--- config.mk ---
export PLATFORM = ihp-sg13g2
export DESIGN_NAME = regfile_wb_arbiter
export DESIGN_NICKNAME = d
export VERILOG_FILES = /design/src/rtl/regfile_pkg.sv /design/src/rtl/wb_fifo.sv /design/src/rtl/regfile_wb_arbiter.sv
export SDC_FILE = /design/constraint.sdc
export NUM_CORES = 1
export LEC_CHECK = 0
export BUFFER_PORTS_ARGS = -buffer_cell sg13g2_buf_2
export CORE_MARGIN = 20
export CORE_UTILIZATION = 59
export DETAILED_ROUTE_END_ITERATION = 16
export MAX_ROUTING_LAYER = Metal4
export PLACE_DENSITY_LB_ADDON = 0.1
export SETUP_SLACK_MARGIN = 0.02
export SLEW_MARGIN = 20
export SYNTH_ARGS = -nofsm -noshare
export SYNTH_HDL_FRONTEND = slang
export SYNTH_SLANG_ARGS = --single-unit
export TNS_END_PERCENT = 10
--- constraint.sdc ---
create_clock -name clk -period 1.95 [get_ports clk]
set_input_delay 0.2925 -clock clk [delete_from_list [all_inputs] [get_ports clk]]
set_output_delay 0.2925 -clock clk [all_outputs]
set_load 0.02 [all_outputs]
--- src/rtl/regfile_pkg.sv ---
// Shared types for the register file write-back path.
// Result bundle carried from ALU/LSU to the write port.
package regfile_pkg;
   localparam int XLEN      = 32;
   localparam int NUM_REGS  = 32;
   localparam int REG_IDX_W = 5;

   typedef struct packed {
      logic [REG_IDX_W-1:0] rd;
      logic [XLEN-1:0]      data;
   } wb_req_t;
endpackage

--- src/rtl/wb_fifo.sv ---
// Small synchronous FIFO of write-back requests.
// Depth is a power of two; pointers carry one wrap bit.
module wb_fifo
   import regfile_pkg::*;
#(
   parameter int DEPTH = 4
) (
   input  logic    clk,
   input  logic    rst_n,
   input  logic    push,
   input  logic    pop,
   input  wb_req_t din,
   output wb_req_t dout,
   output logic    full,
   output logic    empty
);
   localparam int AW = $clog2(DEPTH);

   wb_req_t      mem_q [DEPTH];
   logic [AW:0]  wr_q, wr_d;
   logic [AW:0]  rd_q, rd_d;
   logic         do_push;
   logic         do_pop;

   assign empty   = (wr_q == rd_q);
   assign full    = (wr_q[AW] != rd_q[AW]) &&
                    (wr_q[AW-1:0] == rd_q[AW-1:0]);
   assign do_push = push && !full;
   assign do_pop  = pop && !empty;
   assign dout    = mem_q[rd_q[AW-1:0]];

   // next pointer values, wrapping through the extra bit
   always_comb begin
      wr_d = wr_q;
      rd_d = rd_q;
      if (do_push) wr_d = wr_q + 1'b1;
      if (do_pop)  rd_d = rd_q + 1'b1;
   end

   // pointer registers, emptied by reset
   always_ff @(posedge clk) begin
      if (!rst_n) begin
         wr_q <= '0;
         rd_q <= '0;
      end else begin
         wr_q <= wr_d;
         rd_q <= rd_d;
      end
   end

   // storage array; contents are don't-care while empty
   always_ff @(posedge clk) begin
      if (do_push) mem_q[wr_q[AW-1:0]] <= din;
   end
endmodule

--- src/rtl/regfile_wb_arbiter.sv ---
// Arbitrates ALU and buffered LSU results onto the single
// register file write port and tracks busy registers.
module regfile_wb_arbiter
   import regfile_pkg::*;
#(
   parameter int XLEN         = 32,
   parameter int LSU_DEPTH    = 4,
   parameter int STARVE_LIMIT = 3
) (
   input  logic            clk,
   input  logic            rst_n,
   input  logic            alu_valid,
   output logic            alu_ready,
   input  logic [4:0]      alu_rd,
   input  logic [XLEN-1:0] alu_data,
   input  logic            lsu_valid,
   output logic            lsu_ready,
   input  logic [4:0]      lsu_rd,
   input  logic [XLEN-1:0] lsu_data,
   input  logic            issue_valid,
   input  logic [4:0]      issue_rd,
   input  logic [4:0]      rs1,
   input  logic [4:0]      rs2,
   output logic            rs1_busy,
   output logic            rs2_busy,
   output logic            rf_write,
   output logic [4:0]      rf_writenum,
   output logic [XLEN-1:0] rf_write_data
);
   localparam int SW = $clog2(STARVE_LIMIT + 1);
   localparam logic [SW-1:0] LIMIT = SW'(STARVE_LIMIT);

   wb_req_t         lsu_req, alu_req, head, win;
   logic            f_full, f_empty;
   logic            block, alu_fire, pop;
   logic [SW-1:0]   starve_q, starve_d;
   logic [31:0]     busy_q, busy_d;
   logic            wr_q, wr_d;
   logic [4:0]      num_q, num_d;
   logic [XLEN-1:0] data_q, data_d;

   assign lsu_req = '{rd: lsu_rd, data: lsu_data};
   assign alu_req = '{rd: alu_rd, data: alu_data};

   wb_fifo #(.DEPTH(LSU_DEPTH)) u_fifo (
      .clk   (clk),
      .rst_n (rst_n),
      .push  (lsu_valid),
      .pop   (pop),
      .din   (lsu_req),
      .dout  (head),
      .full  (f_full),
      .empty (f_empty)
   );

   assign lsu_ready = !f_full;
   assign block     = (starve_q == LIMIT) && !f_empty;
   assign alu_ready = !block;
   assign alu_fire  = alu_valid && alu_ready;
   assign pop       = !alu_fire && !f_empty;
   assign win       = alu_fire ? alu_req : head;

   assign rs1_busy      = (rs1 != 5'd0) && busy_q[rs1];
   assign rs2_busy      = (rs2 != 5'd0) && busy_q[rs2];
   assign rf_write      = wr_q;
   assign rf_writenum   = num_q;
   assign rf_write_data = data_q;

   // pick the winner, update starvation and busy bits
   always_comb begin
      wr_d     = (alu_fire || pop) && (win.rd != 5'd0);
      num_d    = wr_d ? win.rd : num_q;
      data_d   = wr_d ? win.data : data_q;
      starve_d = starve_q;
      if (f_empty || pop)
         starve_d = '0;
      else if (alu_fire && starve_q != LIMIT)
         starve_d = starve_q + 1'b1;
      busy_d = busy_q;
      if (wr_q)
         busy_d[num_q] = 1'b0;
      if (issue_valid && issue_rd != 5'd0)
         busy_d[issue_rd] = 1'b1;
      busy_d[0] = 1'b0;
   end

   // state and registered write port
   always_ff @(posedge clk) begin
      if (!rst_n) begin
         wr_q     <= 1'b0;
         num_q    <= '0;
         data_q   <= '0;
         starve_q <= '0;
         busy_q   <= '0;
      end else begin
         wr_q     <= wr_d;
         num_q    <= num_d;
         data_q   <= data_d;
         starve_q <= starve_d;
         busy_q   <= busy_d;
      end
   end
endmodule

==> results of run 1 <==
[flip-flops by register name, summed over array words and instances (netlist names), named ones only]
signal / count
busy_q: 31
rf_write: 1
rf_writenum: 5
starve_q: 2
u_fifo.rd_q: 3
rf_write_data: 32
u_fifo.wr_q: 3
u_fifo.mem_q: 148
[cells in the final DEF, fill, tap and decap left out]
cell type,Yosys,routed
dfrbpq_1,227,227
tiehi,1,227
mux2_1,153,153
buf_2,16,152
a21oi_1,124,124
buf_1,56,73
nand2_1,66,66
nor2_1,63,63
o21ai_1,56,56
mux4_1,55,55
and2_1,37,37
buf_16,3,33
a22oi_1,17,17
nand3_1,16,16
nand2b_1,11,11
buf_8,6,10
inv_1,9,9
nor3_1,8,8
xnor2_1,6,6
nand3b_1,5,5
nand4_1,5,5
or2_1,5,5
nor2b_1,5,5
xor2_1,3,3
buf_4,4,3
and3_1,2,2
or4_1,2,2
and4_2,0,1
a221oi_1,1,1
a21o_2,1,1
[path summary, 6_finish.rpt]
| check | slack, ps | cells after the start | to |
|---|---|---|---|
| setup / recovery | 140 | 8 | rf_write_data[9] |
| hold / removal | 210 | 3 | rf_write_data[24] |
| setup reg to reg | 140 | 8 | rf_write_data[9] |
| hold reg to reg | 310 | 1 | starve_q[0] |
[final cells by class]
class,count,area (sq um)
sequential,227,11100
fill,1412,8750
multi-input combinational,642,8720
timing repair buffer,229,1980
clock buffer,42,1710
tie,227,1650
inverter,9,49.0
[logic make-up after synthesis]
family	after synthesis	synth area share, %
buf+inv	94	4.51
other cells	1	0.0349
mux	208	23.4
compound gates	199	8.89
xor+xnor	9	0.629
flops	227	53.5
simple gates	226	8.98
[stage by stage]
stage	utilization, %	hold WS [ps]	power (mW)	area (sq um)	instances
finish	74.3	210	14.9	25200	1376
global route	74.3	189	15.4	25200	1376
CTS	74.2	191	14.9	25200	1376
detailed placement	69.2	301	10.7	23500	1334
global placement	69.2	274	10.6	23500	1334
floorplan	-	256	10.0	22400	1190
[timing repair]
action                                  in CTS  in global routing
setup buffers                                0                  0
resized for setup                            0                  4
endpoints found under the setup margin       0                 28
[report_power, final]
part           internal [mW]  total [mW]  switching [mW]
Sequential              7.84        8.30           0.460
Combinational           1.32        2.37            1.05
Clock                   2.79        4.20            1.40
[cells in the mapped netlist (11+ instances only)]
| master | count | share of area, % |
|---|---|---|
| dfrbpq_1 | 227 | 54 |
| mux2_1 | 153 | 13 |
| a21oi_1 | 124 | 5.4 |
| nand2_1 | 66 | 2.3 |
| nor2_1 | 63 | 2.2 |
| buf_1 | 56 | 2.0 |
| o21ai_1 | 56 | 2.4 |
| mux4_1 | 55 | 10 |
| and2_1 | 37 | 1.6 |
| a22oi_1 | 17 | 0.89 |
| buf_2 | 16 | 0.70 |
| nand3_1 | 16 | 0.70 |
| nand2b_1 | 11 | 0.48 |
[per-layer routing]
layer / vias to the layer above / part of all wire [%]
Metal1: 4283 / -
Metal5: - / 0
Metal4: 0 / 2.9
Metal3: 204 / 44
Metal2: 3701 / 53
[tightest hold or removal path: cells and delay by family]
kind            cells  cell delay [ps]
buf+inv             1               60
compound gates      2              120
==> impl_summary.txt, run 1 <==
----------------------------------------------------
[Hold path]
  Path category of the worst min-delay check ... input port to register
  Hold Path Origin ... alu_data[24]

[Floorplan]
  Inserted tap cell count ... 0
  Height of the chip ... 228 um
  Core Region ... 34000 sq um
  Initial core utilization ... 61.2%
  Std cell rows ... 48
  Die X ... 228 um
  Die Outline Area ... 51800 sq um
  IO Pins ... 136

[Placement]
  I/O Buffers ... 135
  RD Place Congestion ... 0.668
  HPWL after DPL ... 31.6 mm
  Placement-stage worst setup slack ... 100 ps

[Timing]
  Final period utilization ... 92.7%
  Pins over their fanout limit ... 0
  Worst clock skew ... 10.7 ps
  Worst Setup Slack, final ... 143 ps
  Max-slew violations ... 0
  Unrepaired setup endpoints after global routing ... no
  Final setup vio count ... 0
  Final hold violation count ... 0
  Max-Slew Margin vs Limit ... 79.9%
  Final Critical Period ... 1810 ps
  Maximum frequency from static timing analysis ... 553 MHz
  Sum of negative setup slack ... 0 ps
  Slew of the pin with the lowest slew margin ... 503 ps

[Global routing]
  Global route hottest layer ... Metal2
  Metal3 track demand over resource in global routing ... 16.3%
  Metal4 Usage GRT ... 0.264%
  Pin count of the biggest net entering global routing ... 9
  Metal2 Usage GRT ... 26.5%
  Total gr overflow ... 0
  GRT Util Overall ... 14.5%
  Global-route wire length before repair ... 63.2 mm
  Number of antenna violations at the first check in global routing ... 0
  Number of global-route vias before repair ... 8669

[Clock tree]
  Worst-skew pair later-pin latency ... 290 ps
  Clock transition at the registers of the reported paths ... 30 ps
  Maximum level of the CTS H-tree ... 3
  Hold Buf Count CTS ... 0
  Maximum buffer depth of the clock tree ... 3
  Clock tree from TritonCTS ... built
  TritonCTS Buffers ... 38
  Cell at the root of the clock tree ... buf_8
  Clock sinks ... 227

[Detailed routing]
  Number of iterations in the first detailed-routing pass ... 5
  Routed vias/inst ... 5.95
  Remaining routing DRC violations ... 0
  Sum of routed wire segments on Metal2 ... 21.5 mm
  Routed wire per std cell ... 29.7 um
  Number of vias after detailed routing ... 8188
  Total detailed-routing wirelength ... 40.8 mm
  DRC violation total after the first TritonRoute iteration ... 453
  Routed Antenna Nets ... 0
  WL Metal4 ... 1.19 mm
  Metal3 layer wire length in the routed design ... 18.1 mm

[Flow run]
  Number of violations of the max-capacitance limit ... 0

[Synthesis]
  Post-synthesis cell area ... 20800 sq um
  Number of standard cells after synthesis ... 964
  Mean instance size in the synthesized netlist ... 21.6 sq um
  Seq/Total Area, Yosys ... 53.5%
  Count of synthesis-stage warnings from yosys ... 1
  Unique masters post-synth ... 30
  Number of synthesized register bits ... 227
  Most instantiated flip-flop cell in the synthesis netlist ... dfrbpq_1

[Worst setup path]
  Crit path capture type ... register
  Critical path data required time ... 2100 ps
  Worst path max stage delay ... 290 ps
  Critical path origin ... u_fifo.wr_q[0]
  Top delay family on crit path ... compound AO/OA/AOI/OAI gates
  Launch instance of the worst register-to-register path ... u_fifo.wr_q[0]
  Worst setup path category ... register to register
  Element type at the critical path start ... register
  Max stage delay cell, worst path ... and4_2
  Combined buffer and inverter count along the critical path ... 2
  CP max FO ... 8
  CP cell instances ... xnor2_1 -> and4_2 -> o21ai_1 -> a221oi_1 -> buf_1 -> buf_1 -> a21oi_1 -> o21ai_1
  Worst path arrival time ... 1960 ps

[Power]
  LEAKAGE ... 725 nW
  Peak supply drop ... 13800 uV
  Power density normalized to cell area ... 590 nW/um^2

[Final layout]
  Layout overhead on the synthesized area ... 21.4%
  # nets final ... 1468
  ANT cells ... 0
  Ratio of cells with drive above 1 in the final layout ... 14.5%

[Run status]
  Status ... finished, final reports clean

----------------------------------------------------
Power figures use the tool's default switching activity.
==> run 2: changes to the inputs <==
Settings changed: CAP_MARGIN set to 20, CORE_UTILIZATION 59 to 57, SYNTH_HIERARCHICAL set to 1.
==> impl_summary.txt, run 2 <==
----------------------------------------------------
[Run status]
  Status ... finished, final reports clean

[Floorplan]
  Initial core utilization ... 58.7% (-2.5 points)
  Die X ... 230 um (+1.1%)
  Inserted tap cell count ... 0 (unchanged)
  IO Pins ... 136 (unchanged)
  Die Outline Area ... 53000 sq um (+2.2%)
  Height of the chip ... 230 um (+1.1%)
  Std cell rows ... 49 (+2.1%)
  Core Region ... 35100 sq um (+3.4%)

[Final layout]
  Commonest non-fill, non-tap cells in the layout ... dfrbpq_1 (227), tiehi (227), mux2_1 (180)
  Layout overhead on the synthesized area ... 20.1%
  # nets final ... 1377 (-6.2%)
  Ratio of cells with drive above 1 in the final layout ... 16.3% (+1.7 points)
  Post-layout utilization of the core ... 70.5% (-3.8 points)
  Layout fillers ... 1540 (+9.1%)
  ANT cells ... 0 (unchanged)
  Count of non-filler cells in the finished layout ... 1285 (-6.6%)
  Flip-flop count of the largest register after layout ... 148 (unchanged)

[Synthesis]
  Leading cell type by number of instances after synthesis ... dfrbpq_1
  Library cell with the largest summed area after synthesis ... dfrbpq_1
  Share of the synthesized area in the top cell type ... 53.9% (+0.42 points)
  Post-synthesis cell area ... 20600 sq um (-0.79%)
  Mean instance size in the synthesized netlist ... 23.9 sq um (+11%)
  Number of standard cells after synthesis ... 864 (-10%)
  Synth area leaders ... dfrbpq_1 (54%), mux2_1 (16%), mux4_1 (9.4%)
  Unique masters post-synth ... 35 (+17%)
  Seq/Total Area, Yosys ... 53.9% (+0.42 points)
  Count of synthesis-stage warnings from yosys ... 4 (+3)
  Most instantiated flip-flop cell in the synthesis netlist ... dfrbpq_1
  Most numerous cell types in the synthesized netlist ... dfrbpq_1 (227), mux2_1 (180), nand2_1 (67)
  Number of synthesized register bits ... 227 (unchanged)

[Timing]
  Max-Slew Margin vs Limit ... 82.4% (+2.5 points)
  Unrepaired setup endpoints after global routing ... no
  Final hold violation count ... 0 (unchanged)
  Final period utilization ... 91.9% (-0.80 points)
  Maximum frequency from static timing analysis ... 558 MHz (+0.87%)
  Worst clock skew ... 9.68 ps (-0.980 ps)
  Pins over their fanout limit ... 0 (unchanged)
  Final Critical Period ... 1790 ps (-15.6 ps)
  Final setup vio count ... 0 (unchanged)
  Slew of the pin with the lowest slew margin ... 441 ps (-61.7 ps)
  Max-slew violations ... 0 (unchanged)
  Sum of negative setup slack ... 0 ps (unchanged)

[Worst setup path]
  R2r worst-path depth ... 8 (unchanged)
  Worst setup path category ... register to register
  CP cell instances ... mux4_1 -> or4_1 -> mux2_1 -> a22oi_1 -> buf_2 -> buf_1 -> nand4_1 -> o21ai_1
  Combined buffer and inverter count along the critical path ... 2 (unchanged)
  Crit path capture type ... register
  CP max FO ... 8 (unchanged)
  Critical path data required time ... 2110 ps (about the same)
  Worst path arrival time ... 1950 ps (about the same)
  Max stage delay cell, worst path ... dfrbpq_1
  Worst path max stage delay ... 290 ps (about the same)
  Top delay family on crit path ... multiplexers
  End of the worst register-to-register path ... rf_write_data[14]
  Setup slack of the worst register-to-register path ... 160 ps (+20 ps)
  Element type at the critical path start ... register

[Clock tree]
  Quantity of gates resized following cts ... 0 (unchanged)
  Clock sinks ... 227 (unchanged)
  Cell at the root of the clock tree ... buf_8
  TritonCTS Buffers ... 38 (unchanged)
  Worst-skew pair later-pin latency ... 290 ps (about the same)
  Clock transition at the registers of the reported paths ... 20 ps (about the same)
  Clock tree from TritonCTS ... built
  Setup Buffers After CTS ... 0 (unchanged)
  Hold Buf Count CTS ... 0 (unchanged)
  Maximum level of the CTS H-tree ... 3 (unchanged)
  Maximum buffer depth of the clock tree ... 3 (unchanged)

[Placement]
  RD Place Congestion ... 0.647 (-3.2%)
  Post-placement cell count ... 1243 (-6.8%)
  HPWL after DPL ... 28.9 mm (-8.3%)
  I/O Buffers ... 135 (unchanged)

[Global routing]
  Pin count of the biggest net entering global routing ... 9 (unchanged)
  GRT Util Overall ... 13.1% (-1.4 points)
  Global-route wire length before repair ... 57.8 mm (-8.6%)
  Number of global-route vias before repair ... 8303 (-4.2%)
  Number of antenna violations at the first check in global routing ... 0 (unchanged)
  Total gr overflow ... 0 (unchanged)

[Hold path]
  Worst Hold Depth ... 3 (unchanged)
  Path category of the worst min-delay check ... input port to register
  End point of the most critical hold path ... starve_q[0]
  Hold Path Origin ... alu_valid

[Power]
  Peak supply drop ... 7320 uV (-47%)
  LEAKAGE ... 819 nW (+13%)
  Power density normalized to cell area ... 542 nW/um^2 (-8.1%)

[Detailed routing]
  Sum of routed wire segments on Metal2 ... 20.0 mm (-7.3%)
  Number of iterations in the first detailed-routing pass ... 4 (-1)
  Remaining routing DRC violations ... 0 (unchanged)
  Routed wire per std cell ... 29.2 um (-1.6%)
  Routed Antenna Nets ... 0 (unchanged)
  Number of vias after detailed routing ... 7522 (-8.1%)
  WL Metal4 ... 702 um (-41%)
  Total detailed-routing wirelength ... 37.5 mm (-8.1%)
  DRC violation total after the first TritonRoute iteration ... 402 (-11%)
  Metal3 layer wire length in the routed design ... 16.9 mm (-6.8%)
  Routed vias/inst ... 5.85 (-1.6%)

[Flow run]
  Number of violations of the max-capacitance limit ... 0 (unchanged)

----------------------------------------------------
==> run 2: worst max-delay path by stage <==
stage	start	to	slack [ps]	cells past startpoint
6_report	register	rf_write_data[14]	160	8
5_1_grt	register	rf_write_data[23]	30	8
4_1_cts	register	rf_write_data[23]	120	8
3_5_place_dp	register	rf_write_data[23]	150	8
3_3_place_gp	register	rf_write_data[17]	190	8
2_1_floorplan	u_fifo/wr_q[0]	rf_writenum[1]	350	10
==> run 2: final cells by class <==
type,count,area (sq um),area share (%)
timing repair buffer,221,1920,7.75
inverter,19,103,0.418
multi-input combinational,549,8250,33.3
tie,227,1650,6.66
clock buffer,42,1710,6.91
sequential,227,11100,44.9
==> run 2: cell families after synthesis <==
group / Yosys count / synth area share (%)
AO/OA/AOI/OAI: 102 / 4.67
XOR/XNOR: 5 / 0.352
buffers and inverters: 86 / 5.96
flip-flops: 227 / 53.9
multiplexers: 239 / 26.0
other: 2 / 0.0704
AND/OR/NAND/NOR: 203 / 8.97
==> run 2: routing by layer <==
layer | global-route usage, % | share of wire [%] | up-vias
Metal1 | - | - | 4022
Metal2 | 23.1 | 53 | 3397
Metal3 | 15.4 | 45 | 103
Metal4 | 0.217 | 1.9 | 0
Metal5 | - | 0 | -
==> run 2: metrics by stage <==
stage | worst slack (ps) | hold slack, ps | area, sq um | power, mW
floorplan | 350 | 268 | 22300 | 8.89
CTS | 120 | 189 | 24800 | 13.5
global route | 26.2 | 191 | 24800 | 13.8
finish | 159 | 213 | 24800 | 13.4
detailed placement | 154 | 284 | 23000 | 9.28
global placement | 194 | 280 | 23000 | 9.23
==> run 2: worst reg2reg max path, stage by stage, from the launching register on <==
cell	delay, ps
dfrbpq_1	290
mux4_1	290
or4_1	230
mux2_1	120
a22oi_1	130
buf_2	200
buf_1	190
nand4_1	150
o21ai_1	60
==> run 2: where the power goes <==
group,total (mW),internal (mW),switching (mW)
sequential,7.77,7.45,0.320
combinational,1.46,0.852,0.612
clock,4.18,2.79,1.39
total,13.4,11.1,2.32
==> run 3: changes to the inputs <==
Settings changed: PLACE_DENSITY set to 0.8, PLACE_DENSITY_LB_ADDON 0.1 to unset.
==> impl_summary.txt, run 3 (synthesized netlist as in run 2, its figures left out) <==
----------------------------------------------------
[Floorplan]
  Initial core utilization ... 58.7% (unchanged)
  Height of the chip ... 230 um (unchanged)
  Std cell rows ... 49 (unchanged)
  Core Region ... 35100 sq um (unchanged)
  Die Outline Area ... 53000 sq um (unchanged)
  Die X ... 230 um (unchanged)
  IO Pins ... 136 (unchanged)
  Inserted tap cell count ... 0 (unchanged)

[Global routing]
  Global-route wire length before repair ... 57.7 mm (-0.28%)
  Pin count of the biggest net entering global routing ... 9 (unchanged)
  Number of antenna violations at the first check in global routing ... 0 (unchanged)
  GRT Util Overall ... 13.0% (-0.12 points)
  Number of global-route vias before repair ... 8140 (-2.0%)
  Total gr overflow ... 0 (unchanged)

[Worst setup path]
  R2r worst-path depth ... 9 (+1)
  CP max FO ... 8 (unchanged)
  End of the worst register-to-register path ... rf_write_data[13]
  Crit path capture type ... register
  Critical path data required time ... 2110 ps (about the same)
  Setup slack of the worst register-to-register path ... 140 ps (-20 ps)
  Element type at the critical path start ... register
  Worst path arrival time ... 1970 ps (+20 ps)
  Worst setup path category ... register to register

[Timing]
  Slew of the pin with the lowest slew margin ... 414 ps (-26.6 ps)
  Hold Worst Slack ... 215 ps (+2.47 ps)
  Sum of negative setup slack ... 0 ps (unchanged)
  Final hold violation count ... 0 (unchanged)
  Worst Setup Slack, final ... 136 ps (-22.4 ps)
  Max-slew violations ... 0 (unchanged)
  Final Critical Period ... 1810 ps (+22.4 ps)
  Final setup vio count ... 0 (unchanged)
  Pins over their fanout limit ... 0 (unchanged)
  Unrepaired setup endpoints after global routing ... no
  Max-Slew Margin vs Limit ... 83.5% (+1.1 points)
  Worst clock skew ... 5.45 ps (-4.23 ps)
  Maximum frequency from static timing analysis ... 551 MHz (-1.2%)
  Final period utilization ... 93.0% (+1.1 points)

[Placement]
  Placement-stage worst setup slack ... 81.0 ps (-72.9 ps)
  I/O Buffers ... 135 (unchanged)
  Instance area after placement ... 23000 sq um (about the same)
  RD Place Congestion ... 0.655 (+1.3%)
  HPWL after DPL ... 28.8 mm (-0.60%)

[Final layout]
  Layout fillers ... 1531 (-0.58%)
  Layout overhead on the synthesized area ... 20.1% (unchanged)
  Flip-flop count of the largest register after layout ... 148 (unchanged)
  # nets final ... 1377 (unchanged)
  Commonest non-fill, non-tap cells in the layout ... dfrbpq_1 (227), tiehi (227), mux2_1 (180)
  ANT cells ... 0 (unchanged)
  Ratio of cells with drive above 1 in the final layout ... 16.5% (+0.23 points)
  Summed area of non-filler cells in the final layout ... 24800 sq um (unchanged)

[Hold path]
  Worst Hold Depth ... 3 (unchanged)
  End point of the most critical hold path ... starve_q[0]
  Hold Path Origin ... alu_valid
  Path category of the worst min-delay check ... input port to register

[Detailed routing]
  DRC violation total after the first TritonRoute iteration ... 361 (-10%)
  Number of vias after detailed routing ... 7541 (+0.25%)
  Routed wire per std cell ... 29.1 um (-0.51%)
  Total detailed-routing wirelength ... 37.3 mm (-0.51%)
  Number of iterations in the first detailed-routing pass ... 4 (unchanged)
  Routed vias/inst ... 5.87 (+0.25%)
  Routed Antenna Nets ... 0 (unchanged)
  Remaining routing DRC violations ... 0 (unchanged)

[Clock tree]
  Clock tree from TritonCTS ... built
  Hold Buf Count CTS ... 0 (unchanged)
  TritonCTS Buffers ... 38 (unchanged)
  Clock sinks ... 227 (unchanged)
  Clock transition at the registers of the reported paths ... 20 ps (about the same)
  Maximum buffer depth of the clock tree ... 3 (unchanged)
  Worst-skew pair later-pin latency ... 290 ps (about the same)
  Cell at the root of the clock tree ... buf_8
  Maximum level of the CTS H-tree ... 3 (unchanged)

[Power]
  Peak supply drop ... 10100 uV (+38%)
  Power consumption ... 13.4 mW (-0.14%)
  Power density normalized to cell area ... 541 nW/um^2 (-0.14%)
  LEAKAGE ... 819 nW (about the same)

[Run status]
  Status ... finished, final reports clean

[Flow run]
  Number of violations of the max-capacitance limit ... 0 (unchanged)

----------------------------------------------------
[run 3: through the flow]
stage,cells,util [%]
4_1_cts,1284,70.4
2_1_floorplan,1089,-
3_5_place_dp,1242,65.6
3_3_place_gp,1242,65.6
6_report,1285,70.5
5_1_grt,1285,70.5
[run 3: layer usage]
layer / track usage [%] / up-vias / wire length, um / part of all wire, %
Metal1: - / 4029 / - / -
Metal2: 23.7 / 3353 / 20300 / 54
Metal3: 14.7 / 159 / 16200 / 43
Metal4: 0.0416 / 0 / 848 / 2.3
Metal5: - / - / 0 / 0
[run 3: power by group]
part           internal [mW]  switching, mW
sequential              7.45          0.320
clock                   2.79           1.37
combinational          0.849          0.613
[run 3: worst max-delay path: stages (launching register included)]
cell	delay, ps
dfrbpq_1	180
buf_4	140
mux4_1	250
or4_1	220
mux2_1	120
a22oi_1	140
buf_2	180
buf_1	190
nand4_1	170
o21ai_1	70
[run 3: worst max path at each step]
stage	cells after the start	to	slack, ps	start
floorplan	10	rf_writenum[1]	350	u_fifo/wr_q[0]
global placement	9	rf_write_data[8]	150	u_fifo/wr_q[0]
detailed placement	9	rf_write_data[14]	80	u_fifo/wr_q[0]
CTS	9	rf_write_data[13]	60	u_fifo/wr_q[0]
global route	9	rf_write_data[14]	30	u_fifo/wr_q[0]
finish	9	rf_write_data[13]	140	register
[run 3: what timing repair did]
item	CTS	global route
resized for setup	0	4
endpoints found under the setup margin	0	31
setup buffers	0	1
[run 3: layout make-up]
type	instances	area (sq um)	share of cell area [%]
Tie cell	227	1650	6.66
Clock buffer	42	1710	6.91
Multi-Input combinational cell	549	8260	33.4
Timing Repair Buffer	221	1920	7.74
Sequential cell	227	11100	44.9
Inverter	19	103	0.418
